File: src/rtl/cpu6502_pkg.sv
// Shared definitions for the 6502-style core: sequencer states, vector
// addresses and opcode constants used by both the decoder and the sequencer.
package cpu6502_pkg;

    // Power-up sequencing: fetch the reset vector low byte, then the high byte, then run.
    typedef enum logic [1:0] {
        VEC_LO = 2'd0,
        VEC_HI = 2'd1,
        RUN    = 2'd2
    } seq_state_e;

    // Vector table (low byte addresses; high byte lives at the next address).
    localparam logic [15:0] NMI_VECTOR   = 16'hFFFA;
    localparam logic [15:0] RESET_VECTOR = 16'hFFFC;
    localparam logic [15:0] IRQ_VECTOR   = 16'hFFFE;

    // Opcodes shared with the instruction decoder.
    localparam logic [7:0] OP_BRK     = 8'h00;
    localparam logic [7:0] OP_JSR     = 8'h20;
    localparam logic [7:0] OP_RTI     = 8'h40;
    localparam logic [7:0] OP_JMP_ABS = 8'h4C;
    localparam logic [7:0] OP_RTS     = 8'h60;
    localparam logic [7:0] OP_JMP_IND = 8'h6C;
    localparam logic [7:0] OP_LDA_IMM = 8'hA9;
    localparam logic [7:0] OP_LDA_ABS = 8'hAD;
    localparam logic [7:0] OP_STA_ABS = 8'h8D;
    localparam logic [7:0] OP_NOP     = 8'hEA;

    // Address of the high byte of a vector whose low byte sits at vec.
    function automatic logic [15:0] vec_hi_addr(input logic [15:0] vec);
        return vec + 16'd1;
    endfunction

endpackage

File: src/rtl/fetch_sequencer_pc_unit.sv
// Program counter register with its increment logic and the PC-to-address-bus
// muxes (PCL onto ADL, PCH onto ADH). The vector bytes are loaded here during
// the power-up fetch; decoder-driven updates apply only once running.
module fetch_sequencer_pc_unit (
    input  logic        clk_ph2,
    input  logic        rst,
    input  logic        run_en_i,
    input  logic        vec_lo_ld_i,
    input  logic        vec_hi_ld_i,
    input  logic [7:0]  data_i,
    input  logic        inc_i,
    input  logic        pcl_en_i,
    input  logic        pch_en_i,
    input  logic        pcl_adl_i,
    input  logic        pch_adh_i,
    input  logic [7:0]  ext_adl_i,
    input  logic [7:0]  ext_adh_i,
    output logic [15:0] pc_o,
    output logic [7:0]  adl_o,
    output logic [7:0]  adh_o
);

    logic [15:0] pc_q;
    logic [15:0] pc_d;

    // Next PC: vector byte loads, full 16-bit increment, or low-byte-only increment.
    always_comb begin
        pc_d = pc_q;
        if (vec_lo_ld_i) begin
            pc_d[7:0] = data_i;
        end else if (vec_hi_ld_i) begin
            pc_d[15:8] = data_i;
        end else if (run_en_i && inc_i && pcl_en_i && pch_en_i) begin
            pc_d = pc_q + 16'd1;
        end else if (run_en_i && inc_i && pcl_en_i) begin
            pc_d[7:0] = pc_q[7:0] + 8'd1;
        end else begin
            pc_d = pc_q;
        end
    end

    // PC register with synchronous active-low reset.
    always_ff @(posedge clk_ph2) begin
        if (!rst) begin
            pc_q <= 16'h0000;
        end else begin
            pc_q <= pc_d;
        end
    end

    // Internal address buses: the PC source always uses the pre-increment value.
    always_comb begin
        adl_o = pcl_adl_i ? pc_q[7:0]  : ext_adl_i;
        adh_o = pch_adh_i ? pc_q[15:8] : ext_adh_i;
    end

    assign pc_o = pc_q;

endmodule

File: src/rtl/fetch_sequencer.sv
// Execution-side sequencer for the instruction decoder: runs the reset-vector
// fetch, then owns the cycle counter, instruction register, program counter
// and the registered address bus {ABH,ABL}.
module fetch_sequencer #(
    parameter logic [15:0] RESET_VECTOR = cpu6502_pkg::RESET_VECTOR,
    parameter int          CYCLE_W      = 3
) (
    input  logic               clk_ph2,
    input  logic               rst,
    input  logic               I_cycle,
    input  logic               R_cycle,
    input  logic               I_PC,
    input  logic               PCL_PCL,
    input  logic               PCH_PCH,
    input  logic               PCL_ADL,
    input  logic               PCH_ADH,
    input  logic               ADL_ABL,
    input  logic               ADH_ABH,
    input  logic [7:0]         ext_adl,
    input  logic [7:0]         ext_adh,
    input  logic [7:0]         data_in,
    output logic [CYCLE_W-1:0] cycle,
    output logic [7:0]         IR,
    output logic [15:0]        addr,
    output logic [15:0]        pc,
    output logic               run,
    output logic               seq_err
);

    import cpu6502_pkg::*;

    localparam logic [CYCLE_W-1:0] CYCLE_ZERO  = {CYCLE_W{1'b0}};
    localparam logic [CYCLE_W-1:0] CYCLE_ONE   = {{(CYCLE_W-1){1'b0}}, 1'b1};
    localparam logic [CYCLE_W-1:0] CYCLE_MAX   = {CYCLE_W{1'b1}};
    localparam logic [15:0]        VEC_HI_ADDR = vec_hi_addr(RESET_VECTOR);

    seq_state_e         state_q, state_d;
    logic [CYCLE_W-1:0] cycle_q, cycle_d;
    logic [7:0]         ir_q, ir_d;
    logic [15:0]        addr_q, addr_d;
    logic               run_q, run_d;
    logic               seq_err_q, seq_err_d;
    logic               first_q, first_d;   // high for the first RUN cycle only
    logic               vec_lo_ld_s;
    logic               vec_hi_ld_s;
    logic               run_en_s;
    logic [7:0]         adl_s;
    logic [7:0]         adh_s;

    assign run_en_s = (state_q == RUN);

    fetch_sequencer_pc_unit u_pc_unit (
        .clk_ph2     (clk_ph2),
        .rst         (rst),
        .run_en_i    (run_en_s),
        .vec_lo_ld_i (vec_lo_ld_s),
        .vec_hi_ld_i (vec_hi_ld_s),
        .data_i      (data_in),
        .inc_i       (I_PC),
        .pcl_en_i    (PCL_PCL),
        .pch_en_i    (PCH_PCH),
        .pcl_adl_i   (PCL_ADL),
        .pch_adh_i   (PCH_ADH),
        .ext_adl_i   (ext_adl),
        .ext_adh_i   (ext_adh),
        .pc_o        (pc),
        .adl_o       (adl_s),
        .adh_o       (adh_s)
    );

    // Next-state logic: vector fetch sequencing, then decoder-driven updates in RUN.
    always_comb begin
        state_d     = state_q;
        cycle_d     = cycle_q;
        ir_d        = ir_q;
        addr_d      = addr_q;
        run_d       = run_q;
        seq_err_d   = seq_err_q;
        first_d     = 1'b0;
        vec_lo_ld_s = 1'b0;
        vec_hi_ld_s = 1'b0;
        case (state_q)
            VEC_LO: begin
                // data_in carries the byte at RESET_VECTOR presented this cycle.
                vec_lo_ld_s = 1'b1;
                addr_d      = VEC_HI_ADDR;
                state_d     = VEC_HI;
            end
            VEC_HI: begin
                // Cycle 7 makes the decoder's default branch fetch the first opcode.
                vec_hi_ld_s = 1'b1;
                addr_d      = VEC_HI_ADDR;
                state_d     = RUN;
                run_d       = 1'b1;
                cycle_d     = CYCLE_MAX;
                first_d     = 1'b1;
            end
            RUN: begin
                if (R_cycle) begin
                    cycle_d = CYCLE_ZERO;
                end else if (I_cycle) begin
                    cycle_d = cycle_q + CYCLE_ONE;
                    // The entry value of all-ones is not an overflow on the first edge.
                    if ((cycle_q == CYCLE_MAX) && !first_q) begin
                        seq_err_d = 1'b1;
                    end else begin
                        seq_err_d = seq_err_q;
                    end
                end else begin
                    cycle_d = cycle_q;
                end

                if (cycle_q == CYCLE_ZERO) begin
                    ir_d = data_in;
                end else begin
                    ir_d = ir_q;
                end

                if (ADL_ABL) begin
                    addr_d[7:0] = adl_s;
                end else begin
                    addr_d[7:0] = addr_q[7:0];
                end

                if (ADH_ABH) begin
                    addr_d[15:8] = adh_s;
                end else begin
                    addr_d[15:8] = addr_q[15:8];
                end
            end
            default: begin
                state_d = VEC_LO;
                run_d   = 1'b0;
                addr_d  = RESET_VECTOR;
                cycle_d = CYCLE_ZERO;
            end
        endcase
    end

    // Sequencer state registers with synchronous active-low reset.
    always_ff @(posedge clk_ph2) begin
        if (!rst) begin
            state_q   <= VEC_LO;
            cycle_q   <= CYCLE_ZERO;
            ir_q      <= 8'h00;
            addr_q    <= RESET_VECTOR;
            run_q     <= 1'b0;
            seq_err_q <= 1'b0;
            first_q   <= 1'b0;
        end else begin
            state_q   <= state_d;
            cycle_q   <= cycle_d;
            ir_q      <= ir_d;
            addr_q    <= addr_d;
            run_q     <= run_d;
            seq_err_q <= seq_err_d;
            first_q   <= first_d;
        end
    end

    assign cycle   = cycle_q;
    assign IR      = ir_q;
    assign addr    = addr_q;
    assign run     = run_q;
    assign seq_err = seq_err_q;

endmodule

File: config.mk
export PLATFORM = asap7
export DESIGN_NAME = fetch_sequencer
export DESIGN_NICKNAME = d
export VERILOG_FILES = /design/src/rtl/cpu6502_pkg.sv /design/src/rtl/fetch_sequencer_pc_unit.sv /design/src/rtl/fetch_sequencer.sv
export SDC_FILE = /design/constraint.sdc
export NUM_CORES = 1
export LEC_CHECK = 0
export CAP_MARGIN = 20
export CORE_ASPECT_RATIO = 1.2
export CORE_UTILIZATION = 60
export CORNER = TC
export CTS_CLUSTER_DIAMETER = 25
export DETAILED_ROUTE_END_ITERATION = 10
export DONT_BUFFER_PORTS = 1
export GPL_TIMING_DRIVEN = 0
export PLACE_DENSITY_LB_ADDON = 0.15
export SLEW_MARGIN = 20
export SYNTH_ARGS = -nofsm -noshare
export SYNTH_HDL_FRONTEND = slang
export SYNTH_SLANG_ARGS = --single-unit
File: constraint.sdc
# times in ps, capacitances in fF
create_clock -name clk_ph2 -period 750 [get_ports clk_ph2]
set_input_delay 75 -clock clk_ph2 [delete_from_list [all_inputs] [get_ports clk_ph2]]
set_output_delay 75 -clock clk_ph2 [all_outputs]
set_load 10 [all_outputs]
==> results.ini, run 1 <==
[sta]
tightest_slew_ps = 127
fin_skew_ps = 5.31
fin_crit_sh = 0.373
grt_setup_unrepaired = no
holdWs_ps = 27.4
fmax_mhz = 3580
slew-limit-headroom = 0.603
hold_viol = 0
tns_ps = 0
setup_viol = 0
fin_ws_ps = 470
fin_crit_ps = 280
maxSlewViolCount = 0

[floorplan]
die_w_um = 9.41
die-area_sq_um = 102
coreArea_sq_um = 63.5
io_pins = 80
floorplan.initialDensity = 0.623
fp-row-count = 32
die_h_um = 10.9

[worst_setup_path]
cp-start-kind = flip-flop
path_class = flip-flop to flip-flop
cp.required_ps = 796
critPathMaxFanout = 10
crit_path_end_kind = flip-flop
worstPathArrival_ps = 325

[final_layout]
drive_above_1_share = 0.284
post-route-util = 0.658
diodes = 0
nets = 385
layout.cells.non_filler = 412
area_growth_pct = 5.64

[yosys]
yosysTopAreaCell = DFFHQNx1
synth.cell_area_sq_um = 39.5
synth.yosys.seq_area_share = 0.354
netlist_top_cells_area = DFFHQNx1, AO21x1, NAND2x1, INVx1, AND2x2
yosys_warnings = 1
ys_types = 27
synth_fp_nets = 378
syn_avg_cell_area_sq_um = 0.115
synth_cells = 343
ys_ff_latch = 48
synth_top_area_frac = 0.354

[detailed_routing]
wl_per_cell_um = 2.05
wl_m3_um = 403
routedLengthm2_um = 294
drtAntennaViolNets = 0
drt_drc_violations_left = 0
drt-total-wl_um = 844
drt_pass1_iterations = 3
drt-initial-drc-count = 61
wl_m4_um = 109
via_per_inst = 7.21
vias = 2970

[power]
comb_power_share = 0.361
power_frac_clock = 0.154
ir_drop_uv = 899
power_frac_seq = 0.486
net-switching-power_uw = 74.0
power.leakage_nw = 34.9
powerDensity_nw_per_um2 = 4530
swShare = 0.391
intPower_uw = 115

[run]
max-cap-violations = 0

[global_routing]
grt_pass1_wl_um = 1330
grt_pass1_vias = 2843
globalRouteOverflowTotal = 0
grt_max_degree = 13
grt_usage = 0.101

[clock_network]
clockBufferDepth = 2
cts-resized-gates = 0
cts_sinks = 48
clockRootBuffer = BUFx2
clk_latency_ps = 56
cts.htree.levels = 2
cts_setup_buffers = 0
cts_made_buffers = 5
cts_tree = done
cts_hold_buf = 0
clk_pin_slew_worst_paths_ps = 41

[run_status]
status = completed

[place]
gp_congestion = 0.542
io_buffer_count = 0
dp_hpwl_um = 661
dp.cells = 407
pre_cts_slack_ps = 473

[hold_path]
hp-class = primary input to flip-flop

-- critical path, stage by stage (launching register included) --
cell and delay, ps:
DFFHQNx1 61, INVx1 49, OR4x1 51, BUFx2 33, BUFx3 33, NAND2x1 13
OA211x2 27
-- final timing paths --
check	startpoint	endpoint	slack, ps	depth (start not counted)
setup / recovery	cycle[2]	IR[6]	470	6
hold / removal	data_in[7]	IR[7]	27	1
setup reg to reg	cycle[2]	IR[6]	470	6
hold reg to reg	addr[12]	addr[12]	77	3
-- placed cells by master, fill, tap and decap left out, types with 2 or more instances in the layout --
cell type | synthesis | final
OR3x1 | 5 | 5
OA21x2 | 21 | 21
OR4x1 | 9 | 9
OR2x2 | 6 | 6
INVx1 | 56 | 56
OAI21x1 | 4 | 4
OA31x2 | 2 | 2
DFFHQNx1 | 48 | 48
AND3x1 | 12 | 12
OA211x2 | 13 | 13
BUFx2 | 19 | 24
NOR2x1 | 17 | 17
BUFx3 | 3 | 3
NAND2x1 | 29 | 29
OR5x1 | 2 | 2
AND2x2 | 27 | 27
AO221x1 | 2 | 2
AO32x1 | 17 | 17
AND4x1 | 6 | 6
AO21x1 | 38 | 38
-- cell type report --
| type | count | area, sq um |
|---|---|---|
| plain buffers | 22 | 1.65 |
| well taps | 64 | 1.87 |
| fillers | 379 | 21.7 |
| flip-flops and latches | 48 | 14.0 |
| clock buffers | 5 | 0.365 |
| inverters | 56 | 2.45 |
| multi-input cells | 217 | 21.4 |
-- power by group through the flow --
stage	Sequential (mW)	Clock [mW]	Combinational, mW
detailed placement	0.0953	0	0.0680
finish	0.0919	0.0291	0.0682
global placement	0.0952	0	0.0677
floorplan	0.0944	0	0.0630
global route	0.0923	0.0310	0.0706
CTS	0.0919	0.0291	0.0681
-- kinds of logic (layout without fill, tap and decap cells) --
family,after synthesis,after routing,share of synthesized area
xor gates and xnor gates,1,1,0.00406
DFF,48,48,0.354
buffers and inverters,78,83,0.104
AOI/OAI and AO/OA,102,102,0.278
and+or+nand+nor,114,114,0.260
-- registers in the layout, indices dropped and copies added, names as in the netlist --
register and flops:
seq_err 1, state_q 2, first_q 1, addr 16
run 1, u_pc_unit.pc_o 16, IR 8, cycle 3
-- cells in the mapped netlist (all sizes together) --
cell,number
AND2,27
AND3,12
AND4,6
AND5,1
AO21,38
AO22,2
AO221,2
AO31,1
AO32,17
AOI211,1
BUF,22
DFFHQN,48
INV,56
NAND2,29
NOR2,17
OA21,21
OA211,13
OA31,2
OAI21,4
OAI22,1
OR2,6
OR3,5
OR4,9
OR5,2
XNOR2,1
-- stage by stage --
| stage | area, sq um | power, mW |
|---|---|---|
| finish | 41.8 | 0.189 |
| global route | 41.8 | 0.194 |
| CTS | 41.8 | 0.189 |
| global placement | 41.4 | 0.163 |
| floorplan | 39.5 | 0.157 |
| detailed placement | 41.4 | 0.163 |
-- routing by layer --
layer / vias up / share of wire / track usage
M6: 0 / 0 / 0
M5: 0 / 0.045 / 0.0324
M7: - / 0 / 0
M4: 50 / 0.13 / 0.0475
M1: 1177 / - / -
M3: 202 / 0.48 / 0.205
M2: 1541 / 0.35 / 0.210
Power figures use the tool's default switching activity.
==> inputs of run 2 (changes only) <==
==> constraint.sdc (replaced) <==
# times in ps, capacitances in fF
create_clock -name clk_ph2 -period 290 [get_ports clk_ph2]
set_input_delay 29 -clock clk_ph2 [delete_from_list [all_inputs] [get_ports clk_ph2]]
set_output_delay 29 -clock clk_ph2 [all_outputs]
set_load 10 [all_outputs]
==> run 2 against run 1 <==
  * Wire length rose by 5.3%
  * Die area did not move
  * Setup slack worse by 460 ps
  * Non-clock buffer count rose by 31
  * Clock skew up 0.66 ps
  * Maximum frequency decreased by 0.49%
  * Cell area is 5.4% higher
  * Cell count is 7.5% higher
  * Sequential share of layout area shrank 1.7 points
  * Combinational power increased to 2.7 times the previous value
  * Critical path type unchanged
  * Critical endpoint is now IR[7]
==> results.ini, run 2 (synthesized netlist as in run 1, its figures left out) <==
[worst_setup_path]
critPathMaxFanout = 10
crit_path_end_kind = flip-flop
path_class = flip-flop to flip-flop
cp.required_ps = 336
r2r_cells = 6
worstPathArrival_ps = 327
cp-start-kind = flip-flop

[detailed_routing]
wl_m4_um = 100
via_per_inst = 7.22
drt-initial-drc-count = 73
vias = 3198
drt_drc_violations_left = 0
drtAntennaViolNets = 0
routedLengthm2_um = 311
wl_m3_um = 440
wl_per_cell_um = 2.01
drt-total-wl_um = 889
drt_pass1_iterations = 3

[sta]
grt_setup_unrepaired = no
fin_skew_ps = 5.97
hold_viol = 0
setup_viol = 0
maxSlewViolCount = 0
fmax_mhz = 3560
fin_crit_ps = 281
tightest_slew_ps = 128
tns_ps = 0
slew-limit-headroom = 0.600
fin_crit_sh = 0.969

[final_layout]
area_growth_pct = 11.4
final_cell_mix = INVx1, BUFx2, DFFHQNx1
post-route-util = 0.694
nets = 416
drive_above_1_share = 0.343
final_common_cell = INVx1
fill_cells = 355
diodes = 0

[global_routing]
grt_max_degree = 13
globalRouteOverflowTotal = 0
grt_pass1_vias = 2961
grt_usage = 0.107
grt_pass1_wl_um = 1400

[clock_network]
clockBufferDepth = 2
cts_tree = done
cts_made_buffers = 5
clk_latency_ps = 56
clockRootBuffer = BUFx2
cts_sinks = 48
clk_pin_slew_worst_paths_ps = 41
cts.htree.levels = 2

[floorplan]
coreArea_sq_um = 63.5
die_h_um = 10.9
fp-row-count = 32
floorplan.initialDensity = 0.623
io_pins = 80
die_w_um = 9.41
die-area_sq_um = 102

[power]
powerDensity_nw_per_um2 = 11300
power_uw = 499
ir_drop_uv = 2380
power.leakage_nw = 37.0

[run]
max-cap-violations = 0

[hold_path]
hp-class = primary input to flip-flop
holdPathStages = 3

[place]
gp_congestion = 0.542
dp_hpwl_um = 661
io_buffer_count = 0

[run_status]
status = completed

-- run 2: cell count changes in the layout (fill, tap and decap cells not counted) --
cell,previous run,this run
BUFx2,24,55
-- run 2: final timing paths --
path | from | to | slack, ps
setup / recovery | cycle[2] | IR[7] | 9
hold reg to reg | addr[6] | addr[6] | 78
setup reg to reg | cycle[2] | IR[7] | 9
hold / removal | I_cycle | seq_err | 3
-- run 2: cell type report --
type,instances,area (sq um),area share
clock buffers,5,0.365,0.00828
flip-flops and latches,48,14.0,0.318
inverters,56,2.45,0.0556
repair buffers,31,2.26,0.0513
plain buffers,22,1.65,0.0374
well taps,64,1.87,0.0424
multi-input cells,217,21.4,0.487
-- run 2: report_power, final --
part / internal (mW) / switching [mW]
combinational: 0.0644 / 0.121
clock: 0.0179 / 0.0572
sequential: 0.221 / 0.0168
-- run 2: metrics by stage --
stage          instance area, sq um  hold WS [ps]  std cells  setup slack, ps
2_1_floorplan                  39.5          48.4        343             25.7
3_3_place_gp                   41.4          48.8        407             14.0
3_5_place_dp                   41.4          48.9        407             13.3
4_1_cts                        43.7         0.974        438             10.5
5_1_grt                        44.0        -0.187        443             2.30
6_report                       44.0          3.16        443             8.98
-- run 2: repair_timing --
item,4_1_cts,5_1_grt
setup buffers,0,0
hold buffers,26,5
setup endpoints to repair,0,0
endpoints found under the hold margin,39,6
resized for setup,0,0
-- run 2: critical path: stages, from the launching register on --
cell and delay [ps]:
DFFHQNx1 61, INVx1 49, OR4x1 52, BUFx2 33
BUFx3 33, NAND2x1 13, OA211x2 27
-- run 2: per-layer routing --
layer | track usage | up-vias | share of wire
M1 | - | 1239 | -
M2 | 0.220 | 1674 | 0.35
M3 | 0.220 | 235 | 0.49
M4 | 0.0435 | 50 | 0.11
M5 | 0.0341 | 0 | 0.042
M6 | 0 | 0 | 0
M7 | 0 | - | 0
==> inputs of run 3 (changes only) <==
--- a/config.mk
+++ b/config.mk
@@ -12,8 +12,10 @@
 export CTS_CLUSTER_DIAMETER = 25
 export DETAILED_ROUTE_END_ITERATION = 10
 export DONT_BUFFER_PORTS = 1
+export GPL_ROUTABILITY_DRIVEN = 0
 export GPL_TIMING_DRIVEN = 0
 export PLACE_DENSITY_LB_ADDON = 0.15
+export SETUP_SLACK_MARGIN = 30.0
 export SLEW_MARGIN = 20
 export SYNTH_ARGS = -nofsm -noshare
 export SYNTH_HDL_FRONTEND = slang
==> run 3 against run 2 <==
  * Cell count increased by 2.3%
  * Wire length increased by 2.5%
  * Utilization increased by 1.6 points
  * Register-to-register slack improved by 19 ps
  * First-iteration DRC count decreased by 34%
  * Flip-flop and latch count unchanged
  * Largest cell class unchanged
==> results.ini, run 3 (synthesized netlist as in run 1, its figures left out) <==
[final_layout]
drive_above_1_share = 0.368
final_cell_mix = BUFx2, INVx1, DFFHQNx1
final_common_cell = BUFx2
post-route-util = 0.709
area_growth_pct = 13.9
nets = 423
diodes = 0

[detailed_routing]
drt-initial-drc-count = 48
wl_m3_um = 461
wl_m4_um = 120
drt-total-wl_um = 911
routedLengthm2_um = 292
via_per_inst = 7.22
vias = 3272
drt_pass1_iterations = 4
drtAntennaViolNets = 0
wl_per_cell_um = 2.01
top_layer = M5
drt_drc_violations_left = 0

[sta]
slew-limit-headroom = 0.607
fin_crit_ps = 262
fin_crit_sh = 0.902
grt_setup_unrepaired = yes
tightest_slew_ps = 126
holdWs_ps = 3.60
fmax_mhz = 3820
setup_viol = 0
fin_skew_ps = 7.08
maxSlewViolCount = 0
tns_ps = 0
hold_viol = 0

[global_routing]
grt_max_degree = 14
grt_usage = 0.107
grt_pass1_wl_um = 1410
grt_pass1_vias = 3014
globalRouteOverflowTotal = 0

[clock_network]
cts.htree.levels = 2
cts_tree = done
clk_pin_slew_worst_paths_ps = 42
clockRootBuffer = BUFx2
cts_sinks = 48
clk_latency_ps = 58
cts_made_buffers = 5
clockBufferDepth = 2

[worst_setup_path]
slowest_delay_ps = 69
worstPathArrival_ps = 310
crit_path_end_kind = flip-flop
critPathMaxFanout = 7
cp-start-kind = flip-flop
cp.required_ps = 339
worstPathCellList = OR5x1, BUFx6f, OR4x1, XNOR2x2, AO22x2
slowest_stage = DFFHQNx1
path_class = flip-flop to flip-flop

[floorplan]
coreArea_sq_um = 63.5
die_w_um = 9.41
die-area_sq_um = 102
io_pins = 80
die_h_um = 10.9
floorplan.initialDensity = 0.623
fp-row-count = 32

[hold_path]
hp-class = primary input to flip-flop

[power]
power.leakage_nw = 38.7
ir_drop_uv = 2950
powerDensity_nw_per_um2 = 11500

[place]
io_buffer_count = 0
dp_hpwl_um = 664

[run]
max-cap-violations = 0

[run_status]
status = completed

run 3: cell types whose count changed in the layout (fill, tap and decap cells not counted):
| cell | before | now |
|---|---|---|
| INVx1 | 56 | 53 |
| BUFx4f | 0 | 2 |
| BUFx3 | 3 | 7 |
| INVx2 | 0 | 3 |
| BUFx6f | 0 | 1 |
| BUFx2 | 55 | 58 |
run 3: report_power, final:
| group | switching (mW) | internal, mW |
|---|---|---|
| registers | 0.0157 | 0.221 |
| clock network | 0.0610 | 0.0305 |
| logic | 0.124 | 0.0671 |
run 3: metrics by stage:
stage / instances / instance area [sq um] / total power, mW / worst slack (ps)
floorplan: 343 / 39.5 / 0.407 / 33.5
global route: 453 / 45.0 / 0.532 / 21.7
CTS: 444 / 44.2 / 0.517 / 25.1
global placement: 407 / 41.4 / 0.422 / 21.5
detailed placement: 407 / 41.4 / 0.423 / 20.1
finish: 453 / 45.0 / 0.520 / 28.5
run 3: layer usage:
metal  track usage  vias to the layer above
M1               -                     1256
M2           0.217                     1689
M3           0.220                      277
M4          0.0495                       50
M5          0.0361                        0
M6               0                        0
M7               0                        -
run 3: repair_timing:
action,in CTS,in global routing
hold buffers,27,7
gates resized for setup,3,3
endpoints found under the setup margin,8,6
endpoints found under the hold margin,40,7
setup buffers,2,2
pin swaps,0,2
run 3: area by class of cell:
type                    count  area, sq um
well taps                  64         1.87
plain buffers              22         1.76
multi-input cells         217         21.4
flip-flops and latches     48         14.0
repair buffers             38         2.83
clock buffers               8        0.627
fillers                   352         18.4
inverters                  56         2.49
run 3: worst paths after layout:
path | startpoint | endpoint | cells after the start | slack, ps
worst min register to register | addr[14] | addr[14] | 3 | 77
worst max register to register | u_pc_unit.pc_o[4] | u_pc_unit.pc_o[13] | 5 | 28
worst max-delay path | u_pc_unit.pc_o[4] | u_pc_unit.pc_o[13] | 5 | 28
worst min-delay path | I_cycle | seq_err | 3 | 4
run 3: worst max-delay path, delay by kind of cell, from the launching register on:
family	cells	cell delay (ps)
and+or+nand+nor	2	104
DFF	1	69
buffers and inverters	1	24
xor gates and xnor gates	1	34
AOI/OAI and AO/OA	1	21
